The PDK used here is ASAP7 with modified .lib files: the timing, capacitance and power values were changed, while the .lef, .gds and wire RC files are unchanged. All results below are for the modified .lib, and differ from what the original PDK gives.

## config.mk

```make
export PLATFORM = asap7
export DESIGN_NAME = m_tx_framer
export DESIGN_NICKNAME = d
export VERILOG_FILES = /design/src/rtl/m_tx_framer.sv
export SDC_FILE = /design/constraint.sdc
export NUM_CORES = 1
export LEC_CHECK = 0
export ABC_AREA = 0
export BUFFER_PORTS_ARGS = -buffer_cell BUFx4_ASAP7_75t_R
export CORE_MARGIN = 1.5
export CORE_UTILIZATION = 30
export CORNER = TC
export DETAILED_ROUTE_END_ITERATION = 10
export PLACE_DENSITY = 0.59
export SLEW_MARGIN = 20
export SYNTH_ARGS = -nofsm -noshare
export SYNTH_HDL_FRONTEND = slang
export SYNTH_SLANG_ARGS = --single-unit
export TC_NLDM_LIB_FILES = /design/modified/asap7sc7p5t_AO_RVT_TT_nldm_211120.lib /design/modified/asap7sc7p5t_INVBUF_RVT_TT_nldm_220122.lib /design/modified/asap7sc7p5t_OA_RVT_TT_nldm_211120.lib /design/modified/asap7sc7p5t_SIMPLE_RVT_TT_nldm_211120.lib /design/modified/asap7sc7p5t_SEQ_RVT_TT_nldm_220123.lib
```

## constraint.sdc

```tcl
# times in ps, capacitances in fF
create_clock -name i_clk -period 590 [get_ports i_clk]
set_clock_uncertainty 5 [all_clocks]
set_input_delay 88.5 -clock i_clk [delete_from_list [all_inputs] [get_ports i_clk]]
set_output_delay 88.5 -clock i_clk [all_outputs]
set_load 5 [all_outputs]
```

## src/rtl/m_tx_framer.sv

```systemverilog
// Byte-framing FIFO that releases only complete frames to the serializer.
// Optional CRC-8 trailer byte per frame when TX_FRAMER_CRC_EN is defined.
//
// state  | meaning
// IDLE   | no frame being sent; waits for frames_count != 0
// SEND   | presenting head byte, popping on valid & ready
// CRC    | presenting CRC trailer byte (only with TX_FRAMER_CRC_EN)
module m_tx_framer #(
  parameter int ADDR_W = 4
) (
  input  logic              i_clk,
  input  logic              i_rst,
  input  logic [7:0]        i_data,
  input  logic              i_data_we,
  input  logic              i_frame_end,
  input  logic              i_flush,
  output logic [ADDR_W:0]   o_data_count,
  output logic [7:0]        o_frames_count,
  output logic [7:0]        o_status,
  output logic [7:0]        o_tx_data,
  output logic              o_tx_valid,
  output logic              o_tx_last,
  input  logic              i_tx_ready
);

  localparam int DEPTH = 1 << ADDR_W;
  localparam logic [ADDR_W:0]   CNT_FULL = DEPTH;
  localparam logic [ADDR_W:0]   CNT_ONE  = 1;
  localparam logic [ADDR_W-1:0] PTR_ONE  = 1;

  localparam logic [1:0] S_IDLE = 2'd0;
  localparam logic [1:0] S_SEND = 2'd1;
`ifdef TX_FRAMER_CRC_EN
  localparam logic [1:0] S_CRC  = 2'd2;
`endif

  logic [1:0]        state_q, state_d;
  logic [ADDR_W-1:0] wr_ptr_q, wr_ptr_d;
  logic [ADDR_W-1:0] rd_ptr_q, rd_ptr_d;
  logic [ADDR_W:0]   count_q, count_d;
  logic [7:0]        frames_q, frames_d;
  logic              ovf_q, ovf_d;
  logic [8:0]        mem_q [DEPTH];

  logic [8:0] head;
  logic       full;
  logic       wr_en;
  logic       pop;
  logic       pop_end;
  logic       commit;

`ifdef TX_FRAMER_CRC_EN
  logic [7:0] crc_q, crc_d;

  function automatic logic [7:0] crc8_step(input logic [7:0] crc, input logic [7:0] data);
    logic [7:0] c;
    c = crc ^ data;
    for (int i = 0; i < 8; i++) begin
      c = c[7] ? ({c[6:0], 1'b0} ^ 8'h07) : {c[6:0], 1'b0};
    end
    return c;
  endfunction
`endif

  assign head = mem_q[rd_ptr_q];
  assign full = (count_q == CNT_FULL);

  always_comb begin
    wr_en    = i_data_we && !full && !i_flush;
    pop      = (state_q == S_SEND) && i_tx_ready && !i_flush;
    pop_end  = pop && head[8];
    commit   = wr_en && i_frame_end;

    state_d  = state_q;
    wr_ptr_d = wr_en ? wr_ptr_q + PTR_ONE : wr_ptr_q;
    rd_ptr_d = pop   ? rd_ptr_q + PTR_ONE : rd_ptr_q;
    count_d  = count_q;
    if (wr_en && !pop)      count_d = count_q + CNT_ONE;
    else if (pop && !wr_en) count_d = count_q - CNT_ONE;

    // Saturated counter holds at 255 even when a final pop coincides with a commit.
    frames_d = frames_q;
    if (commit && !pop_end && frames_q != 8'hFF) frames_d = frames_q + 8'd1;
    else if (pop_end && !commit)                 frames_d = frames_q - 8'd1;

    ovf_d = ovf_q || (i_data_we && full);

    case (state_q)
      S_IDLE: if (frames_q != 8'd0) state_d = S_SEND;
      S_SEND: begin
        if (pop_end) begin
`ifdef TX_FRAMER_CRC_EN
          state_d = S_CRC;
`else
          state_d = S_IDLE;
`endif
        end
      end
`ifdef TX_FRAMER_CRC_EN
      S_CRC:  if (i_tx_ready) state_d = S_IDLE;
`endif
      default: state_d = S_IDLE;
    endcase

`ifdef TX_FRAMER_CRC_EN
    crc_d = pop ? crc8_step(crc_q, head[7:0]) : crc_q;
    if (state_d == S_IDLE) crc_d = 8'h00;
`endif

    if (i_flush) begin
      state_d  = S_IDLE;
      wr_ptr_d = '0;
      rd_ptr_d = '0;
      count_d  = '0;
      frames_d = 8'd0;
      ovf_d    = 1'b0;
`ifdef TX_FRAMER_CRC_EN
      crc_d    = 8'h00;
`endif
    end
  end

  always_ff @(posedge i_clk) begin
    if (i_rst) begin
      state_q  <= S_IDLE;
      wr_ptr_q <= '0;
      rd_ptr_q <= '0;
      count_q  <= '0;
      frames_q <= 8'd0;
      ovf_q    <= 1'b0;
`ifdef TX_FRAMER_CRC_EN
      crc_q    <= 8'h00;
`endif
    end else begin
      state_q  <= state_d;
      wr_ptr_q <= wr_ptr_d;
      rd_ptr_q <= rd_ptr_d;
      count_q  <= count_d;
      frames_q <= frames_d;
      ovf_q    <= ovf_d;
`ifdef TX_FRAMER_CRC_EN
      crc_q    <= crc_d;
`endif
    end
  end

  always_ff @(posedge i_clk) begin
    if (wr_en) mem_q[wr_ptr_q] <= {i_frame_end, i_data};
  end

  always_comb begin
    o_tx_valid = (state_q != S_IDLE);
    o_tx_data  = 8'h00;
    o_tx_last  = 1'b0;
    if (state_q == S_SEND) begin
      o_tx_data = head[7:0];
`ifndef TX_FRAMER_CRC_EN
      o_tx_last = head[8];
`endif
    end
`ifdef TX_FRAMER_CRC_EN
    if (state_q == S_CRC) begin
      o_tx_data = crc_q;
      o_tx_last = 1'b1;
    end
`endif
  end

  assign o_data_count   = count_q;
  assign o_frames_count = frames_q;
  assign o_status       = {3'b000, (frames_q != 8'd0), (state_q != S_IDLE), ovf_q, full,
                           (count_q == '0)};

endmodule

```

## asap7_excerpts/config.mk

```make
# From asap7/config.mk (excerpt)
# The design's config.mk overrides what is set with ?=.
export DONT_USE_CELLS          = *x1p*_ASAP7* *xp*_ASAP7*
export DONT_USE_CELLS          += SDF* ICG*
export MIN_ROUTING_LAYER       ?= M2
export MIN_CLK_ROUTING_LAYER   ?= M4
export MAX_ROUTING_LAYER       ?= M7
```

## asap7_excerpts/tech.lef

```lef
# From asap7/lef/asap7_tech_1x_201209.lef (excerpt)
LAYER M2
  TYPE ROUTING ;
  DIRECTION HORIZONTAL ;
  WIDTH 0.018 ;
  PITCH 0.045 0.036 ;
END M2
LAYER M3
  TYPE ROUTING ;
  DIRECTION VERTICAL ;
  PITCH 0.036 ;
  WIDTH 0.018 ;
END M3
LAYER M4
  TYPE ROUTING ;
  DIRECTION HORIZONTAL ;
  PITCH 0.048 ;
  WIDTH 0.024 ;
END M4
LAYER M5
  TYPE ROUTING ;
  DIRECTION VERTICAL ;
  PITCH 0.048 ;
  WIDTH 0.024 ;
END M5
LAYER M6
  TYPE ROUTING ;
  DIRECTION HORIZONTAL ;
  PITCH 0.064 ;
  WIDTH 0.032 ;
END M6
LAYER M7
  TYPE ROUTING ;
  DIRECTION VERTICAL ;
  PITCH 0.064 ;
  WIDTH 0.032 ;
  TYPE ROUTING ;
  DIRECTION VERTICAL ;
END M7
# From asap7/lef/asap7sc7p5t_28_R_1x_220121a.lef (excerpt)
SITE asap7sc7p5t
  CLASS CORE ;
  SIZE 0.054 BY 0.270 ;
END asap7sc7p5t
```

## asap7_excerpts/setRC.tcl

```tcl
# From asap7/setRC.tcl (excerpt)
# kohm/um and fF/um, for estimates until the routed wires are extracted.
set_layer_rc -layer M2 -resistance 4.62311E-02 -capacitance 1.84542E-01
set_layer_rc -layer M3 -resistance 3.63251E-02 -capacitance 1.53955E-01
set_layer_rc -layer M4 -resistance 2.03083E-02 -capacitance 1.89434E-01
set_layer_rc -layer M5 -resistance 1.93005E-02 -capacitance 1.71593E-01
set_layer_rc -layer M6 -resistance 1.18619E-02 -capacitance 1.76146E-01
set_layer_rc -layer M7 -resistance 1.25311E-02 -capacitance 1.47030E-01
set_wire_rc -signal -resistance 3.23151E-02 -capacitance 1.73323E-01
set_wire_rc -clock -resistance 5.13971E-02 -capacitance 1.44549E-01
```

## asap7_excerpts/modified/cells.lib

```liberty
/* Modified .lib (not the original ASAP7 values) */
/* Excerpt of the modified library that the flow read. Cells: for some kinds of gate, the type with
   the most instances after synthesis of the first run. Some cells of the worst setup path after
   synthesis of the first run are included. Some of that path's arcs have their delay table, with
   only the index points near the path's slews and loads. Where several tables fit an arc's edges,
   the slowest sets its delay; tables that set no delay on this path are left out. The other tables
   are samples, cut to their first index points. All files have the units and conditions of the
   first. Everything else is left out. */
/* /design/modified/asap7sc7p5t_AO_RVT_TT_nldm_211120.lib (modified) */
library (asap7sc7p5t_AO_RVT_TT_nldm_211120) {
  delay_model : table_lookup;
  capacitive_load_unit (1,ff);
  leakage_power_unit : "1pW";
  time_unit : "1ps";
  voltage_unit : "1V";
  nom_voltage : 0.7;
  lu_table_template (delay_template_7x7_x1) {
    variable_1 : input_net_transition;
    variable_2 : total_output_net_capacitance;
  }
  power_lut_template (power_template_7x7_x1) {
    variable_1 : input_transition_time;
    variable_2 : total_output_net_capacitance;
  }
  cell (AO21x1_ASAP7_75t_R) {
    area : 0.08748;
    leakage_power () {
      value : 123.76;
    }
    pin (Y) {
      direction : output;
      function : "(A1 * A2) + (B)";
      max_capacitance : 46.08;
      timing () {
        related_pin : "A1";
        timing_sense : positive_unate;
        timing_type : combinational;
        cell_fall (delay_template_7x7_x1) {
          index_1 ("20, 40, 80");
          index_2 ("0.72, 1.44, 2.88");
          values ( \
            "31.7555, 35.6944, 42.5478", \
            "38.8955, 42.9685, 49.9151", \
            "48.653, 52.8986, 59.9603" \
          );
        }
      }
      internal_power () {
        related_pin : "B";
        when : "(!A1 * !A2)";
        rise_power (power_template_7x7_x1) {
          index_1 ("5, 10");
          index_2 ("0.72, 1.44, 2.88");
          values ( \
            "0.0808576, 0.0841008, 0.086756", \
            "0.0775296, 0.0805896, 0.0833424" \
          );
        }
      }
    }
    pin (A1) {
      direction : input;
      capacitance : 0.695031;
      rise_capacitance : 0.695031;
      fall_capacitance : 0.684349;
    }
    pin (A2) {
      direction : input;
      capacitance : 0.712525;
      rise_capacitance : 0.712525;
      fall_capacitance : 0.712012;
    }
    pin (B) {
      direction : input;
      capacitance : 0.713421;
      rise_capacitance : 0.705637;
      fall_capacitance : 0.713421;
    }
  }
}
/* /design/modified/asap7sc7p5t_INVBUF_RVT_TT_nldm_220122.lib (modified) */
library (asap7sc7p5t_INVBUF_RVT_TT_nldm_211120) {
  lu_table_template (delay_template_7x7_x1) {
    variable_1 : input_net_transition;
    variable_2 : total_output_net_capacitance;
  }
  cell (BUFx2_ASAP7_75t_R) {
    area : 0.0729;
    leakage_power () {
      value : 99.591;
    }
    pin (Y) {
      direction : output;
      function : "A";
      max_capacitance : 92.16;
    }
    pin (A) {
      direction : input;
      capacitance : 0.742648;
      rise_capacitance : 0.742648;
      fall_capacitance : 0.74258;
    }
  }
  cell (BUFx4f_ASAP7_75t_R) {
    area : 0.11664;
    pin (Y) {
      direction : output;
      function : "A";
      max_capacitance : 184.32;
      timing () {
        related_pin : "A";
        timing_sense : positive_unate;
        timing_type : combinational;
        cell_rise (delay_template_7x7_x1) {
          index_1 ("40, 80, 160");
          index_2 ("2.88, 5.76, 11.52, 23.04");
          values ( \
            "31.8652, 35.9318, 43.2386, 57.2706", \
            "40.2833, 44.4349, 51.7448, 65.7449", \
            "51.359, 55.8736, 63.3402, 77.2252" \
          );
        }
      }
    }
    pin (A) {
      direction : input;
      capacitance : 1.39582;
      rise_capacitance : 1.39582;
      fall_capacitance : 1.39521;
    }
  }
  cell (INVx1_ASAP7_75t_R) {
    area : 0.04374;
    leakage_power () {
      value : 55.2515;
    }
    pin (Y) {
      direction : output;
      function : "!A";
      max_capacitance : 46.08;
    }
    pin (A) {
      direction : input;
      capacitance : 0.880298;
      rise_capacitance : 0.880298;
      fall_capacitance : 0.879899;
    }
  }
  cell (INVx3_ASAP7_75t_R) {
    area : 0.0729;
    pin (Y) {
      direction : output;
      function : "!A";
      max_capacitance : 92.16;
      timing () {
        related_pin : "A";
        timing_sense : negative_unate;
        timing_type : combinational;
        cell_fall (delay_template_7x7_x1) {
          index_1 ("20, 40");
          index_2 ("2.88, 5.76, 11.52, 23.04");
          values ( \
            "12.4162, 16.9164, 24.2281, 38.1836", \
            "16.41, 22.5888, 31.819, 46.3208" \
          );
        }
      }
    }
    pin (A) {
      direction : input;
      capacitance : 2.50894;
      rise_capacitance : 2.50735;
      fall_capacitance : 2.50894;
    }
  }
}
/* /design/modified/asap7sc7p5t_OA_RVT_TT_nldm_211120.lib (modified) */
library (asap7sc7p5t_OA_RVT_TT_nldm_211120) {
  lu_table_template (delay_template_7x7_x1) {
    variable_1 : input_net_transition;
    variable_2 : total_output_net_capacitance;
  }
  power_lut_template (power_template_7x7_x1) {
    variable_1 : input_transition_time;
    variable_2 : total_output_net_capacitance;
  }
  cell (OA21x2_ASAP7_75t_R) {
    area : 0.10206;
    leakage_power () {
      value : 168.931;
    }
    pin (Y) {
      direction : output;
      function : "(A1 * B) + (A2 * B)";
      max_capacitance : 92.16;
      internal_power () {
        related_pin : "B";
        when : "(!A1 * A2)";
        rise_power (power_template_7x7_x1) {
          index_1 ("5, 10, 20");
          index_2 ("1.44, 2.88, 5.76");
          values ( \
            "0.0926813, 0.09716, 0.101704", \
            "0.0907054, 0.0950492, 0.0997094", \
            "0.0884725, 0.0904835, 0.0955449" \
          );
        }
      }
    }
    pin (A1) {
      direction : input;
      capacitance : 0.665621;
      rise_capacitance : 0.656574;
      fall_capacitance : 0.665621;
    }
    pin (A2) {
      direction : input;
      capacitance : 0.701869;
      rise_capacitance : 0.700709;
      fall_capacitance : 0.701869;
    }
    pin (B) {
      direction : input;
      capacitance : 0.687185;
      rise_capacitance : 0.687185;
      fall_capacitance : 0.678133;
    }
  }
  cell (OA33x2_ASAP7_75t_R) {
    area : 0.1458;
    pin (Y) {
      direction : output;
      function : "(A1 * B1) + (A1 * B2) + (A1 * B3) + (A2 * B1) + (A2 * B2) + (A2 * B3) + (A3 * B1) + (A3 * B2) + (A3 * B3)";
      max_capacitance : 92.16;
      timing () {
        related_pin : "B1";
        timing_sense : positive_unate;
        timing_type : combinational;
        when : "(A1 * !A2 * !A3 * !B2 * !B3)";
        cell_rise (delay_template_7x7_x1) {
          index_1 ("20, 40");
          index_2 ("1.44, 2.88, 5.76");
          values ( \
            "44.8258, 50.5756, 60.3294", \
            "54.46, 60.1471, 69.8129" \
          );
        }
      }
    }
    pin (A1) {
      direction : input;
      capacitance : 0.618904;
      rise_capacitance : 0.617594;
      fall_capacitance : 0.618904;
    }
    pin (A2) {
      direction : input;
      capacitance : 0.582996;
      rise_capacitance : 0.582794;
      fall_capacitance : 0.582996;
    }
    pin (A3) {
      direction : input;
      capacitance : 0.660529;
      rise_capacitance : 0.660529;
      fall_capacitance : 0.65079;
    }
    pin (B1) {
      direction : input;
      capacitance : 0.658634;
      rise_capacitance : 0.650645;
      fall_capacitance : 0.658634;
    }
    pin (B2) {
      direction : input;
      capacitance : 0.635372;
      rise_capacitance : 0.627752;
      fall_capacitance : 0.635372;
    }
    pin (B3) {
      direction : input;
      capacitance : 0.702082;
      rise_capacitance : 0.702082;
      fall_capacitance : 0.702068;
    }
  }
}
/* /design/modified/asap7sc7p5t_SIMPLE_RVT_TT_nldm_211120.lib (modified) */
library (asap7sc7p5t_SIMPLE_RVT_TT_nldm_211120) {
  lu_table_template (delay_template_7x7_x1) {
    variable_1 : input_net_transition;
    variable_2 : total_output_net_capacitance;
  }
  cell (AND2x2_ASAP7_75t_R) {
    area : 0.08748;
    leakage_power () {
      value : 130.314;
    }
    pin (Y) {
      direction : output;
      function : "(A * B)";
      max_capacitance : 92.16;
    }
    pin (A) {
      direction : input;
      capacitance : 0.66699;
      rise_capacitance : 0.66699;
      fall_capacitance : 0.648742;
    }
    pin (B) {
      direction : input;
      capacitance : 0.726324;
      rise_capacitance : 0.725914;
      fall_capacitance : 0.726324;
    }
  }
  cell (AND4x1_ASAP7_75t_R) {
    area : 0.10206;
    pin (Y) {
      direction : output;
      function : "(A * B * C * D)";
      max_capacitance : 46.08;
      timing () {
        related_pin : "D";
        timing_sense : positive_unate;
        timing_type : combinational;
        cell_rise (delay_template_7x7_x1) {
          index_1 ("80, 160, 320");
          index_2 ("0.72, 1.44, 2.88, 5.76");
          values ( \
            "44.736, 49.7105, 58.0187, 72.5241", \
            "51.412, 56.5998, 65.1419, 79.815", \
            "60.6652, 66.3015, 75.3261, 90.4501" \
          );
        }
      }
    }
    pin (A) {
      direction : input;
      capacitance : 0.820576;
      rise_capacitance : 0.818979;
      fall_capacitance : 0.820576;
    }
    pin (B) {
      direction : input;
      capacitance : 0.762479;
      rise_capacitance : 0.762479;
      fall_capacitance : 0.746813;
    }
    pin (C) {
      direction : input;
      capacitance : 0.75804;
      rise_capacitance : 0.75804;
      fall_capacitance : 0.739804;
    }
    pin (D) {
      direction : input;
      capacitance : 0.783535;
      rise_capacitance : 0.783535;
      fall_capacitance : 0.765627;
    }
  }
  cell (FAx1_ASAP7_75t_R) {
    area : 0.20412;
    leakage_power () {
      value : 154.898;
    }
    pin (CON) {
      direction : output;
      function : "(!A * !B) + (!A * !CI) + (!B * !CI)";
      max_capacitance : 46.08;
      timing () {
        related_pin : "CI";
        timing_sense : negative_unate;
        timing_type : combinational;
        when : "(!A * B)";
        cell_rise (delay_template_7x7_x1) {
          index_1 ("10, 20, 40");
          index_2 ("2.88, 5.76");
          values ( \
            "34.6965, 55.9336", \
            "37.5699, 58.7695", \
            "43.7139, 64.7796" \
          );
        }
      }
    }
    pin (SN) {
      direction : output;
      function : "(A * B * !CI) + (A * !B * CI) + (!A * B * CI) + (!A * !B * !CI)";
      max_capacitance : 46.08;
    }
    pin (A) {
      direction : input;
      capacitance : 2.4664;
      rise_capacitance : 2.46144;
      fall_capacitance : 2.4664;
    }
    pin (B) {
      direction : input;
      capacitance : 2.69556;
      rise_capacitance : 2.69441;
      fall_capacitance : 2.69556;
    }
    pin (CI) {
      direction : input;
      capacitance : 2.01752;
      rise_capacitance : 2.0146;
      fall_capacitance : 2.01752;
    }
  }
  cell (NAND2x1_ASAP7_75t_R) {
    area : 0.08748;
    leakage_power () {
      value : 63.8648;
    }
    pin (Y) {
      direction : output;
      function : "(!A) + (!B)";
      max_capacitance : 46.08;
      timing () {
        related_pin : "B";
        timing_sense : negative_unate;
        timing_type : combinational;
        cell_fall (delay_template_7x7_x1) {
          index_1 ("10, 20, 40");
          index_2 ("0.72, 1.44");
          values ( \
            "11.1569, 14.0761", \
            "13.9956, 17.9591", \
            "17.6781, 23.1519" \
          );
        }
      }
    }
    pin (A) {
      direction : input;
      capacitance : 1.00999;
      rise_capacitance : 1.00999;
      fall_capacitance : 0.97305;
    }
    pin (B) {
      direction : input;
      capacitance : 1.01014;
      rise_capacitance : 1.00862;
      fall_capacitance : 1.01014;
    }
  }
  cell (NOR2x1_ASAP7_75t_R) {
    area : 0.08748;
    leakage_power () {
      value : 66.4709;
    }
    pin (Y) {
      direction : output;
      function : "(!A * !B)";
      max_capacitance : 46.08;
      timing () {
        related_pin : "A";
        timing_sense : negative_unate;
        timing_type : combinational;
        cell_rise (delay_template_7x7_x1) {
          index_1 ("5, 10");
          index_2 ("0.72, 1.44, 2.88");
          values ( \
            "10.0658, 13.1087, 19.1032", \
            "11.6966, 14.7635, 20.7891" \
          );
        }
      }
    }
    pin (A) {
      direction : input;
      capacitance : 1.14155;
      rise_capacitance : 1.09867;
      fall_capacitance : 1.14155;
    }
    pin (B) {
      direction : input;
      capacitance : 1.15959;
      rise_capacitance : 1.15959;
      fall_capacitance : 1.15677;
    }
  }
  cell (OR3x1_ASAP7_75t_R) {
    area : 0.08748;
    leakage_power () {
      value : 64.2112;
    }
    pin (Y) {
      direction : output;
      function : "(A) + (B) + (C)";
      max_capacitance : 46.08;
      timing () {
        related_pin : "C";
        timing_sense : positive_unate;
        timing_type : combinational;
        cell_fall (delay_template_7x7_x1) {
          index_1 ("20, 40, 80");
          index_2 ("1.44, 2.88");
          values ( \
            "38.5773, 45.1547", \
            "42.7101, 49.3331", \
            "48.7427, 55.5956" \
          );
        }
      }
    }
    pin (A) {
      direction : input;
      capacitance : 0.792622;
      rise_capacitance : 0.792622;
      fall_capacitance : 0.789812;
    }
    pin (B) {
      direction : input;
      capacitance : 0.741103;
      rise_capacitance : 0.725936;
      fall_capacitance : 0.741103;
    }
    pin (C) {
      direction : input;
      capacitance : 0.741486;
      rise_capacitance : 0.724904;
      fall_capacitance : 0.741486;
    }
  }
  cell (TIELOx1_ASAP7_75t_R) {
    area : 0.04374;
    leakage_power () {
      value : 1.52314;
    }
    pin (L) {
      direction : output;
      function : "0";
    }
  }
  cell (XNOR2x2_ASAP7_75t_R) {
    area : 0.16038;
    leakage_power () {
      value : 314.594;
    }
    pin (Y) {
      direction : output;
      function : "(A * B) + (!A * !B)";
      max_capacitance : 92.16;
      timing () {
        related_pin : "A";
        timing_sense : positive_unate;
        timing_type : combinational;
        when : "B";
        cell_rise (delay_template_7x7_x1) {
          index_1 ("5, 10, 20");
          index_2 ("1.44, 2.88, 5.76");
          values ( \
            "37.985, 44.3955, 55.4044", \
            "39.9877, 46.3974, 57.4085", \
            "43.8874, 50.2758, 61.2459" \
          );
        }
      }
    }
    pin (A) {
      direction : input;
      capacitance : 0.953202;
      rise_capacitance : 0.949025;
      fall_capacitance : 0.953202;
    }
    pin (B) {
      direction : input;
      capacitance : 0.921541;
      rise_capacitance : 0.921541;
      fall_capacitance : 0.819055;
    }
  }
}
/* /design/modified/asap7sc7p5t_SEQ_RVT_TT_nldm_220123.lib (modified) */
library (asap7sc7p5t_SEQ_RVT_TT_nldm_220123) {
  lu_table_template (delay_template_7x7) {
    variable_1 : input_net_transition;
    variable_2 : total_output_net_capacitance;
  }
  power_lut_template (passive_power_template_7x1) {
    variable_1 : input_transition_time;
  }
  cell (DFFHQNx1_ASAP7_75t_R) {
    area : 0.2916;
    leakage_power () {
      value : 188.384;
    }
    pin (QN) {
      direction : output;
      function : "IQN";
      max_capacitance : 46.08;
      timing () {
        related_pin : "CLK";
        timing_sense : non_unate;
        timing_type : rising_edge;
        cell_fall (delay_template_7x7) {
          index_1 ("5, 10, 20");
          index_2 ("1.44, 2.88, 5.76");
          values ( \
            "79.994, 93.1329, 112.766", \
            "82.7391, 95.8793, 115.513", \
            "87.9103, 101.048, 120.687" \
          );
        }
      }
    }
    pin (CLK) {
      direction : input;
      capacitance : 0.602915;
      rise_capacitance : 0.602573;
      fall_capacitance : 0.602915;
      internal_power () {
        when : "(!D * !QN)";
        fall_power (passive_power_template_7x1) {
          index_1 ("5, 10, 20");
          values ( \
            "0.510715, 0.50766, 0.50241" \
          );
        }
      }
    }
    pin (D) {
      direction : input;
      capacitance : 0.709704;
      rise_capacitance : 0.709704;
      fall_capacitance : 0.705747;
    }
    ff (IQN,IQNN) {
      clocked_on : "CLK";
      next_state : "!D";
    }
  }
}
```

(results with the modified .lib)
== Word-level counts from Yosys, hierarchy flattened ==
Memories as Yosys holds them, arrays and structs flattened. A register that Yosys moved wholly into a read port is not among the register bits.
Cells that the tools add are included.

* Memories kept: 1
* Logic and storage cells: 58
* Input bits: 14
* Bits in writable memories: 144
* Bits in registers: 24

{| class="wikitable"
|+ Memories
! name !! depth !! width !! read ports !! clocked after Yosys merged registers in !! wr ports !! line !! text
|-
| mem_q || 16 || 9 || 1 || 1 || 1 || 43 || <nowiki>logic [8:0] mem_q [DEPTH];</nowiki>
|}

* $add $sub $neg: 6
* Muxes and demuxes: 13
* Reduce and logical (&&, ||, !) cells: 27
* Eq/ne operators: 5

{| class="wikitable"
|+ Operators by type and width
! cell !! count
|-
| $mux 8 || 3
|-
| $logic_and 1x1->1 || 12
|-
| $mux 5 || 2
|-
| $add 4x1->4 const B || 2
|-
| $add 8x1->8 const B || 1
|-
| $mux 4 || 2
|-
| $ne 8x8->1 const B || 1
|-
| $reduce_bool 8->1 || 1
|-
| $sub 8x1->8 const B || 1
|-
| $logic_not 1->1 || 6
|-
| $reduce_bool 2->1 || 3
|-
| $add 5x1->5 const B || 1
|-
| $eq 5x5->1 const B || 1
|-
| $logic_not 5->1 || 1
|-
| $sub 5x1->5 const B || 1
|-
| $mux 2 || 2
|-
| $ne 2x2->1 const B || 2
|-
| $pmux 2 s2 || 1
|-
| $mux 1 || 3
|-
| $eq 2x1->1 const B || 1
|-
| $logic_not 2->1 || 1
|-
| $reduce_and 2->1 || 1
|-
| $reduce_or 2->1 || 1
|-
| $logic_or 1x1->1 || 1
|}

== Logic depth before layout (Yosys ltp) ==
Gate-level depths: netlist of the first run.

* Word-level depth: 9
* Mapped depth: 13
* Depth with buffers taken out: 12

== Worst setup path after synthesis of the first run ==
Ideal clock, no wire load.

* Path type: register to register
* From: register with a tool-made name
* To: register frames_q[6] (netlist: o_frames_count[6])
* Period minus slack after synthesis: 630.8 ps
* Library setup time: 31.6 ps
* Data required time: 553.4 ps
* Buffers on the path: 1
* Stages on the path, launching flop included: 14
* Arrival: 594.2 ps
* Path slack: -40.8 ps
* Cells stage by stage: DFFHQNx1 > INVx2 > BUFx4f > AO21x1 > AO22x1 > OA33x2 > AND2x4 > INVx3 > FAx1 > AND4x1 > NAND2x1 > OR3x1 > AO21x1 > OAI21x1

{| class="wikitable"
|+ RTL lines
! item !! line !! text
|-
| end signal, assigned || 139 || <nowiki>frames_q <= frames_d;</nowiki>
|-
| end, declared || 41 || <nowiki>logic [7:0] frames_q, frames_d;</nowiki>
|}

== Use of the excerpt's cells after synthesis of the first run ==
{| class="wikitable"
|+ Instances and area
! cell !! count !! area of all instances (um2)
|-
| DFFHQNx1 || 171 || 49.864
|-
| AO21x1 || 129 || 11.285
|-
| NAND2x1 || 117 || 10.235
|-
| OA21x2 || 103 || 10.512
|-
| NOR2x1 || 70 || 6.124
|-
| INVx1 || 67 || 2.931
|-
| BUFx2 || 65 || 4.738
|-
| AND2x2 || 54 || 4.724
|-
| OR3x1 || 27 || 2.362
|-
| AND4x1 || 9 || 0.919
|-
| XNOR2x2 || 4 || 0.642
|-
| FAx1 || 3 || 0.612
|-
| OA33x2 || 1 || 0.146
|-
| BUFx4f || 1 || 0.117
|-
| INVx3 || 1 || 0.073
|-
| TIELOx1 || 1 || 0.044
|-
| other types (24) || 150 || 17.234
|-
| all cells || 973 || 122.559
|}

== Slew, load and delay along the worst setup path after synthesis of the first run ==
Ideal clock, no wire load.

* Path type: register to register
* Clock arrival at the launching flip-flop: 0.0 ps

{| class="wikitable"
|+ Arc by arc
! cell !! timing arc !! transitions !! input transition (ps) !! output load (fF) !! cell delay (ps) !! output arrival (ps)
|-
| DFFHQNx1 || CLK -> QN || rise -> fall || 0.0 || 5.54 || 108.5 || 108.5
|-
| INVx2 || A -> Y || fall -> rise || 81.8 || 4.25 || 36.9 || 145.4
|-
| BUFx4f || A -> Y || rise -> rise || 43.0 || 7.16 || 38.3 || 183.8
|-
| AO21x1 || A2 -> Y || rise -> rise || 24.6 || 2.01 || 36.2 || 220.0
|-
| AO22x1 || A2 -> Y || rise -> rise || 29.1 || 1.38 || 41.7 || 261.7
|-
| OA33x2 || B1 -> Y || rise -> rise || 23.8 || 4.34 || 57.3 || 319.1
|-
| AND2x4 || B -> Y || rise -> rise || 37.5 || 6.27 || 37.0 || 356.0
|-
| INVx3 || A -> Y || rise -> fall || 22.7 || 6.32 || 18.4 || 374.5
|-
| FAx1 || CI -> CON || fall -> rise || 21.5 || 5.62 || 58.2 || 432.6
|-
| AND4x1 || D -> Y || rise -> rise || 112.5 || 1.73 || 54.2 || 486.9
|-
| NAND2x1 || B -> Y || rise -> fall || 29.1 || 0.74 || 15.8 || 502.7
|-
| OR3x1 || C -> Y || fall -> fall || 25.0 || 1.66 || 40.6 || 543.3
|-
| AO21x1 || A1 -> Y || fall -> fall || 20.8 || 1.50 || 36.3 || 579.5
|-
| OAI21x1 || B -> Y || fall -> rise || 19.6 || 0.71 || 14.7 || 594.2
|}

* Arrival: 594.2 ps
* Data required time: 553.4 ps
* Path slack: -40.8 ps

(results with the modified .lib)
==> summary.md, run 1 <==
| Metric | Value |
|---|---|
| Multi-input gate area | `~64 um2` |
| CTS H-Tree Depth | `4` |
| Failing checks | `negative setup slack` |
| Io pins | `45` |
| Diodes inserted | `0` |
| Top area cells in the synthesized netlist | `DFFHQNx1 41%, AO21x1 9.2%, OA21x2 8.6%` |
| Sequential fraction of the synthesis area | `around two fifths` |
| Worst vdd ir | `1.65 mV` |
| Synth top area share | `40.7%` |
| Synth Flop Type | `DFFHQNx1` |
| R2R cell count | `13` |
| Hold Violations, Final | `0` |
| F_max | `1470 MHz` |
| RD Place Congestion | `0.555` |
| Most frequent cells in the layout | `167 x DFFHQNx1, 129 x AO21x1, 117 x NAND2x1` |
| Worst skew pair latency | `122 ps` |
| Largest net degree at the start of global routing | `51` |
| FF+latch count, synth | `171` |
| Die Y | `23.2 um` |
| Register area | `49.9 um2` |
| CP max FO | `8` |
| Final setup vio count | `13` |
| Tmin final | `678 ps` |
| Placeable core area | `404 um2` |
| Setup crit end kind | `primary output` |
| HP Class | `in -> reg` |
| CTS tree | `done` |
| Worst slew pin tran | `226 ps` |
| Worst hold path cell count | `3` |
| Starting Density | `30.4%` |
| GRT Overall Usage | `6.09%` |
| Max-cap violation count | `0` |
| Average size of a mapped cell | `roughly 0.13 um2` |
| First-pass GRT wire length | `around 4100 um` |
| Post-route DRC | `0` |
| Std cell rows | `74` |
| Ratio of cells with drive above 1 in the final layout | `36.6%` |
| Worst setup margin | `-88.3 ps` |
| TNS Setup | `-939 ps` |
| 1st-iter DRT viols | `between 150 and 200` |
| ANT nets after route | `0` |
| Clock root buffer master | `BUFx4` |
| Clock sink total | `171` |
| Die footprint | `~540 um2` |
| Leading cell type in the layout, fill and taps excluded | `DFFHQNx1` |
| Fillers | `1846` |
| R2R Setup Slk | `-84 ps` |
| Post-route clock period utilization | `115%` |
| Pre-antenna DRT Iters | `4` |
| Worst-case clock buffer depth | `2` |
| Synth cell types | `40` |
| Area grow syn2layout | `12.6%` |
| PortBufs | `41` |
| LEAKAGE | `126 nW` |
| Synth warn | `1` |
| Leading area contributor after synthesis | `DFFHQNx1` |
| Post-DR vias/cell | `just over 7` |
| Placed wire-length estimate | `1750 um` |
| NumNets Final | `1042` |
| Via count | `8634` |
| Total Wirelength | `between 2000 and 3000 um` |
| Pre-CTS setup slack | `-31.6 ps` |
| Worst EP required | `about 500 ps` |
| Post-Synthesis Cell Area | `123 um2` |
| Syn Inst Count | `around 970` |
| Max transition margin | `29.5%` |
| CP Launch Type | `flop` |
| Overflow after GRT | `0` |
| Vias in the first global route | `7574` |
| Worst path arrival time | `585 ps` |
| Asr flop ratio synth | `0%` |
| PD cells | `4840 nW/um2` |
| Status | `finished, violations left` |
| Die X | `~23 um` |
| Max-slew violations | `0` |
| Clock-pin slew on the worst setup and hold paths | `roughly 24 ps` |
| Worst Path Class, Setup | `reg -> out` |
| RSZ-0062 raised after global routing | `true` |
| CTS buffer count | `17` |
| Routed wire length per instance | `around 2.3 um` |
critical path, cell delays in order, from the launching register on:
cell and delay [ps]:
DFFHQNx3 146, BUFx6f 47, BUFx12f 26, AND2x4 24, AO21x1 29, OA21x2 40, OAI21x1 18, OA211x2 55
OA21x2 44, BUFx6f 27
registers in the layout, summed over array words and instances, names as in the netlist, named ones only:
name            cells
wr_ptr_q            4
o_data_count        5
mem_q             144
state_q             1
rd_ptr_q            4
o_frames_count      8
ovf_q               1
final cells by class:
cell class / count / area share [%]
inverters: 70 / 2.29
well taps: 148 / 3.13
clock buffers: 22 / 3.14
multi-input cells: 658 / 46.5
tie cells: 3 / 0.0951
repair buffers: 104 / 8.03
clock inverters: 10 / 0.623
flip-flops and latches: 171 / 36.2
synthesized netlist by cell type (3+ instances only):
cell type and number:
BUFx3 5, XNOR2x2 4, OA211x2 51, OAI21x1 20
AND3x1 22, AO22x1 3, OA21x2 103, AND4x1 9
AND2x2 54, AO21x1 129, AOI22x1 4, OR5x1 3
OR4x1 10, FAx1 3, NAND2x1 117, AOI21x1 3
INVx1 67, OR2x2 7, DFFHQNx1 171, OR3x1 27
NOR2x2 3, NOR2x1 70, BUFx2 65
metal layers:
layer / global-route usage, % / routed length, um / vias up
M1: - / - / 3375
M3: 11.5 / 1240 / 398
M7: 0 / 0 / -
M5: 1.09 / 31 / 0
M4: 2.00 / 209 / 28
M2: 15.1 / 1230 / 4833
M6: 0 / 0 / 0
cell families (layout without fill, tap and decap cells):
logic type | count (synthesis) | after routing | share of synthesized area, %
other | 1 | 3 | 0.0357
adder cells (fa/ha/maj) | 3 | 3 | 0.500
AND/OR/NAND/NOR | 328 | 328 | 24.1
XOR/XNOR | 6 | 6 | 0.785
buffers and inverters | 143 | 206 | 7.10
flip-flops | 171 | 171 | 40.7
AO/OA/AOI/OAI | 321 | 321 | 26.8
per-stage QoR:
stage / std cells / cell area (um2) / power, mW / utilization (%) / hold WS, ps
global placement: 1136 / 130 / 0.415 / 32.2 / 98.9
CTS: 1182 / 138 / 0.670 / 34.1 / 1.50
detailed placement: 1136 / 130 / 0.415 / 32.2 / 102
floorplan: 975 / 123 / 0.401 / - / 96.1
finish: 1186 / 138 / 0.668 / 34.2 / 6.86
global route: 1186 / 138 / 0.686 / 34.2 / 0.143
final timing paths:
check                      startpoint                        endpoint
max                              flop                    o_tx_data[2]
min                           i_flush  o_frames_count[6]$_SDFFE_PP0P_
max reg2reg                      flop  o_frames_count[6]$_SDFFE_PP0P_
min reg2reg  rd_ptr_q[2]$_SDFFE_PP0P_                            flop
timing repair:
action	4_1_cts	5_1_grt
resized for setup	38	6
hold endpoints to repair	2	0
gates cloned	2	1
pin swaps	19	13
setup buffers	10	3
hold buffers	2	0
endpoints found under the setup margin	12	16
power by group:
group / internal (mW) / switching, mW
logic: 0.0295 / 0.0446
clock network: 0.0916 / 0.172
registers: 0.321 / 0.00934
total: 0.442 / 0.226
No activity file was read; power rests on OpenSTA's default activity.
==> run 2, diff against run 1 <==
CTS_BUF_LIST = BUFx8_ASAP7_75t_R   (was unset)
(results with the modified .lib)
==> run 2 against run 1 <==
  * The flow still finishes with violations (negative setup slack)
  * Total power down 5.0%
  * Register-to-register slack better by 22 ps
  * Non-clock buffer count did not move
  * Final area decreased by 0.57%
  * Flip-flop and latch count unchanged
  * Combinational power hardly changed
  * Highest routed layer unchanged
==> summary.md, run 2 (synthesized netlist as in run 1, its figures left out) <==
| Metric | Value |
|---|---|
| F_max | `1530 MHz (was 1470 MHz)` |
| Post-route clock period utilization | `111% (was 115%)` |
| CP Launch Type | `flop (unchanged)` |
| CTS H-Tree Depth | `4 (unchanged)` |
| Diodes inserted | `0 (unchanged)` |
| RSZ-0062 raised after global routing | `true (unchanged)` |
| Util after Layout | `34.0% (was 34.2%)` |
| Die Y | `23.2 um (unchanged)` |
| Placeable core area | `404 um2 (unchanged)` |
| PD cells | `4620 nW/um2 (was 4840 nW/um2)` |
| Setup crit end kind | `flop (was primary output)` |
| Area grow syn2layout | `12.0% (was 12.6%)` |
| Crit-path slowest cell | `DFFHQNx3 (unchanged)` |
| Worst slew pin tran | `228 ps (was 226 ps)` |
| Via count | `8612 (was 8634)` |
| Worst-case clock buffer depth | `2 (unchanged)` |
| HP Class | `in -> reg (unchanged)` |
| Vias in the first global route | `7550 (was 7574)` |
| PortBufs | `41 (unchanged)` |
| LEAKAGE | `125 nW (was 126 nW)` |
| CTS Hold Buffers Added | `0 (was 2)` |
| Clock sink total | `171 (unchanged)` |
| Routed wire length per instance | `2.27 um (was 2.28 um)` |
| Failing checks | `negative setup slack (unchanged)` |
| Io pins | `45 (unchanged)` |
| Std cell rows | `74 (unchanged)` |
| CP max FO | `5 (was 8)` |
| Largest net degree at the start of global routing | `51 (unchanged)` |
| Total Wirelength | `2690 um (was 2710 um)` |
| Wire length on M4 | `192 um (was 209 um)` |
| Worst vdd ir | `1.57 mV (was 1.65 mV)` |
| CP max stage delay | `146 ps (about the same)` |
| NumNets Final | `1042 (unchanged)` |
| Worst EP required | `652 ps (was 497 ps)` |
| GRT Overall Usage | `6.09% (about the same)` |
| Clock-pin slew on the worst setup and hold paths | `26 ps (was 24 ps)` |
| Most frequent cells in the layout | `167 x DFFHQNx1, 129 x AO21x1, 117 x NAND2x1 (unchanged)` |
| CTS tree | `done (unchanged)` |
| 1st-iter DRT viols | `193 (was 198)` |
| First-pass GRT wire length | `4130 um (about the same)` |
| Status | `finished, violations left (unchanged)` |
| Overflow after GRT | `0 (unchanged)` |
| RD Place Congestion | `0.555 (unchanged)` |
| Worst setup margin | `-62.2 ps (was -88.3 ps)` |
| Post-DR vias/cell | `7.26 (was 7.28)` |
| Clock root buffer master | `BUFx8 (was BUFx4)` |
| Max-slew violations | `0 (unchanged)` |
| Max-cap violation count | `0 (unchanged)` |
| Worst skew pair latency | `90 ps (was 122 ps)` |
| CTS buffer count | `17 (unchanged)` |
| Final setup vio count | `12 (was 13)` |
| Hold Violations, Final | `0 (unchanged)` |
| Starting Density | `30.4% (unchanged)` |
| Largest register FFs | `144 (unchanged)` |
| Tmin final | `652 ps (was 678 ps)` |
| Pre-antenna DRT Iters | `4 (unchanged)` |
| Largest Register | `mem_q (unchanged)` |
| Worst path arrival time | `714 ps (was 585 ps)` |
| Post-route DRC | `0 (unchanged)` |
| Placed wire-length estimate | `1750 um (unchanged)` |
| M3 routed WL | `1230 um (was 1240 um)` |
| Wl on M2 | `1240 um (was 1230 um)` |
| Max transition margin | `28.9% (was 29.5%)` |
| Ratio of cells with drive above 1 in the final layout | `36.4% (was 36.6%)` |
| Worst Path Class, Setup | `reg -> reg (was reg -> out)` |
| Pre-CTS setup slack | `-31.6 ps (unchanged)` |
| Cell Chain, Critical Path | `BUFx6f > BUFx6f > AND2x2 > AO21x1 > AO22x2 > OA33x2 > AND2x4 > INVx4 > FAx1 > OR4x1 > OR4x1 > AO21x1 > OAI21x1 (was BUFx6f > BUFx12f > AND2x4 > AO21x1 > OA21x2 > OAI21x1 > OA211x2 > OA21x2 > BUFx6f)` |
| Die X | `23.2 um (unchanged)` |
| ANT nets after route | `0 (unchanged)` |
| Die footprint | `539 um2 (unchanged)` |
| Leading cell type in the layout, fill and taps excluded | `DFFHQNx1 (unchanged)` |
run 2: what timing repair did:
action | 4_1_cts | 5_1_grt
setup buffers | 13 | 3
cloned | 2 | 0
pin swaps | 22 | 12
setup endpoints to repair | 11 | 14
resized for setup | 39 | 4
run 2: critical path, delay by kind of cell (launching register included):
kind                       cells  cell delay, ps
buffers and inverters          3              86
DFF                            1             146
AOI/OAI and AO/OA              5             197
adders and majority gates      1              37
and+or+nand+nor                4             154
run 2: metrics by stage:
step / setup TNS, ps / hold WS, ps / instance area [um2] / instances / power (mW)
after floorplan: -58.8 / 96.1 / 123 / 975 / 0.401
after global placement: -287 / 98.9 / 130 / 1136 / 0.415
after detailed placement: -298 / 102 / 130 / 1136 / 0.415
after CTS: -602 / 21.6 / 137 / 1183 / 0.638
after global routing: -767 / 20.4 / 137 / 1186 / 0.653
final: -593 / 27.0 / 137 / 1186 / 0.635
run 2: report_power, final:
part / switching, mW / internal [mW] / leakage [nW]
Combinational: 0.0446 / 0.0294 / 90.2
Clock: 0.165 / 0.0655 / 4.49
Sequential: 0.00929 / 0.321 / 30.6
run 2: final cells by class:
type                       count  area, um2
timing repair buffer         104       11.0
multi-input combinational    658       64.4
tap                          148       4.32
clock inverter                14       1.12
clock buffer                  18       3.15
tie                            3      0.131
inverter                      70       3.16
sequential                   171       49.9
fill                        1845        266
run 2: path summary, 6_finish.rpt:
check                                 from                              to  slack [ps]  cells past startpoint
setup reg to reg                      flop  o_frames_count[6]$_SDFFE_PP0P_         -62                     13
hold reg to reg   rd_ptr_q[2]$_SDFFE_PP0P_                            flop          96                      2
setup / recovery                      flop  o_frames_count[6]$_SDFFE_PP0P_         -62                     13
hold / removal                       i_rst  o_frames_count[7]$_SDFFE_PP0P_          27                      3
run 2: metal layers:
layer | global-route usage (%) | vias to the layer above | share of wire (%)
M1 | - | 3375 | -
M7 | 0 | - | 0
M2 | 15.1 | 4836 | 46
M6 | 0 | 0 | 0
M5 | 1.11 | 0 | 1.2
M4 | 2.01 | 27 | 7.1
M3 | 11.5 | 374 | 46
==> run 3, diff against run 2 <==
GPL_TIMING_DRIVEN = 0   (was unset)
TNS_END_PERCENT = 20   (was unset)
(results with the modified .lib)
==> run 3 against run 2 <==
  * Total power up 1.6%
  * Sequential share of layout area down 0.27 points
  * Utilization up 0.23 points
  * Critical path type unchanged
  * The run still ends with negative setup slack unresolved
==> summary.md, run 3 (synthesized netlist as in run 1, its figures left out) <==
| Metric | Value |
|---|---|
| Status | `finished, violations left (unchanged)` |
| Failing checks | `negative setup slack (unchanged)` |
| Worst vdd ir | `1.89 mV (was 1.57 mV)` |
| Fin area | `138 um2 (was 137 um2)` |
| Vias in the first global route | `7823 (was 7550)` |
| Multi-input gate area | `64.2 um2 (was 64.4 um2)` |
| 1st-iter DRT viols | `184 (was 193)` |
| CTS Hold Buffers Added | `0 (unchanged)` |
| Clock root buffer master | `BUFx8 (unchanged)` |
| Ratio of cells with drive above 1 in the final layout | `38.0% (was 36.4%)` |
| Worst path arrival time | `714 ps (about the same)` |
| Worst EP required | `654 ps (was 652 ps)` |
| First-pass GRT wire length | `4500 um (was 4130 um)` |
| Starting Density | `30.4% (unchanged)` |
| Worst setup margin | `-59.9 ps (was -62.2 ps)` |
| Worst hold slack | `25.6 ps (was 27.0 ps)` |
| RSZ-0062 raised after global routing | `true (unchanged)` |
| CP max FO | `6 (was 5)` |
| Io pins | `45 (unchanged)` |
| Most frequent cells in the layout | `168 x DFFHQNx1, 125 x AO21x1, 116 x NAND2x1 (was 167 x DFFHQNx1, 129 x AO21x1, 117 x NAND2x1)` |
| Diodes inserted | `0 (unchanged)` |
| Final setup vio count | `12 (unchanged)` |
| Overflow after GRT | `0 (unchanged)` |
| LEAKAGE | `125 nW (about the same)` |
| Std cell rows | `74 (unchanged)` |
| Leading cell type in the layout, fill and taps excluded | `DFFHQNx1 (unchanged)` |
| Area grow syn2layout | `12.8% (was 12.0%)` |
| Max transition margin | `52.7% (was 28.9%)` |
| Placeable core area | `404 um2 (unchanged)` |
| Pre-antenna DRT Iters | `4 (unchanged)` |
| Post-DR vias/cell | `7.27 (was 7.26)` |
| Hold Violations, Final | `0 (unchanged)` |
| Tmin final | `650 ps (was 652 ps)` |
| NumNets Final | `1062 (was 1042)` |
| CTS buffer count | `17 (unchanged)` |
| GRT Overall Usage | `6.80% (was 6.09%)` |
| Via count | `8770 (was 8612)` |
| F_max | `1540 MHz (was 1530 MHz)` |
| Fillers | `1880 (was 1845)` |
| Die Y | `23.2 um (unchanged)` |
| Register area | `49.9 um2 (about the same)` |
| CTS H-Tree Depth | `4 (unchanged)` |
| CP Launch Type | `flop (unchanged)` |
| Worst slew pin tran | `151 ps (was 228 ps)` |
| Max-cap violation count | `0 (unchanged)` |
| Placed cell areas | `131 um2 (was 130 um2)` |
| Largest Register | `mem_q (unchanged)` |
| Worst Path Class, Setup | `reg -> reg (unchanged)` |
| PD cells | `4660 nW/um2 (was 4620 nW/um2)` |
| Total Wirelength | `3000 um (was 2690 um)` |
| Routed wire length per instance | `2.49 um (was 2.27 um)` |
| Placed wire-length estimate | `2120 um (was 1750 um)` |
| Die X | `23.2 um (unchanged)` |
| RD Place Congestion | `0.581 (was 0.555)` |
| PortBufs | `40 (was 41)` |
| ANT nets after route | `0 (unchanged)` |
| Setup crit end kind | `flop (unchanged)` |
| Worst-case clock buffer depth | `2 (unchanged)` |
| Largest net degree at the start of global routing | `17 (was 51)` |
| Post-route DRC | `0 (unchanged)` |
| Post-route clock period utilization | `110% (was 111%)` |
| Die footprint | `539 um2 (unchanged)` |
| Clock sink total | `171 (unchanged)` |
| Max-slew violations | `0 (unchanged)` |
| Clock-pin slew on the worst setup and hold paths | `26 ps (about the same)` |
| CTS tree | `done (unchanged)` |
| Largest register FFs | `144 (unchanged)` |
| HP Class | `in -> reg (unchanged)` |
| Worst skew pair latency | `91 ps (was 90 ps)` |
-- run 3: cell count changes in the layout (fill, tap and decap cells not counted), moves of 3 or more --
cell | previous run | this run
AO21x2 | 0 | 4
AND2x4 | 9 | 4
AND2x2 | 47 | 52
BUFx3 | 52 | 16
INVx3 | 4 | 1
INVx6 | 0 | 4
AO21x1 | 129 | 125
BUFx2 | 0 | 53
BUFx4f | 2 | 5
-- run 3: metal layers --
metal	wire length [um]	track usage, %	share of wire [%]
M5	37	1.16	1.2
M2	1280	16.4	43
M6	0	0	0
M4	292	2.66	9.7
M7	0	0	0
M3	1390	12.9	46
-- run 3: final timing paths --
check / slack [ps] / cells after the start / start / end
hold reg to reg: 102 / 2 / mem_q[3][0]$_DFFE_PP_ / mem_q[3][0]$_DFFE_PP_
setup reg to reg: -60 / 12 / flop / o_frames_count[6]$_SDFFE_PP0P_
hold / removal: 26 / 3 / i_rst / o_frames_count[7]$_SDFFE_PP0P_
setup / recovery: -60 / 12 / flop / o_frames_count[6]$_SDFFE_PP0P_
-- run 3: timing repair --
item / CTS / global route
resized for setup: 55 / 10
setup endpoints to repair: 15 / 14
gates cloned: 3 / 0
setup buffers: 8 / 0
pin swaps: 24 / 10
-- run 3: worst max-delay path, stage by stage, from the launching register on --
cell	delay [ps]
DFFHQNx2	130
BUFx3	51
AND2x2	29
AO21x2	42
AO22x2	43
OA33x2	74
AND2x4	40
INVx4	17
FAx1	37
OR4x1	52
OR4x1	51
AO21x1	37
OAI21x1	15
-- run 3: report_power, final --
group / internal (mW) / switching (mW)
clock network: 0.0638 / 0.175
logic: 0.0292 / 0.0465
registers: 0.321 / 0.00997
-- run 3: area by class of cell --
class	count	share of cell area, %
Buffer	73	4.87
Tap cell	148	3.12
Sequential cell	171	36.1
Timing Repair Buffer	51	3.94
Clock buffer	17	2.15
Multi-Input combinational cell	658	46.5
Clock inverter	15	0.971
Tie cell	3	0.0949
Inverter	70	2.28
-- run 3: through the flow --
step	total power [mW]	util (%)	instances	TNS, ps	setup slack (ps)
floorplan	0.401	-	975	-80.2	-35.0
global placement	0.417	32.5	1163	-460	-96.8
detailed placement	0.417	32.5	1163	-444	-96.1
CTS	0.647	34.1	1206	-618	-60.7
global route	0.661	34.2	1206	-748	-69.6
finish	0.645	34.2	1206	-592	-59.9
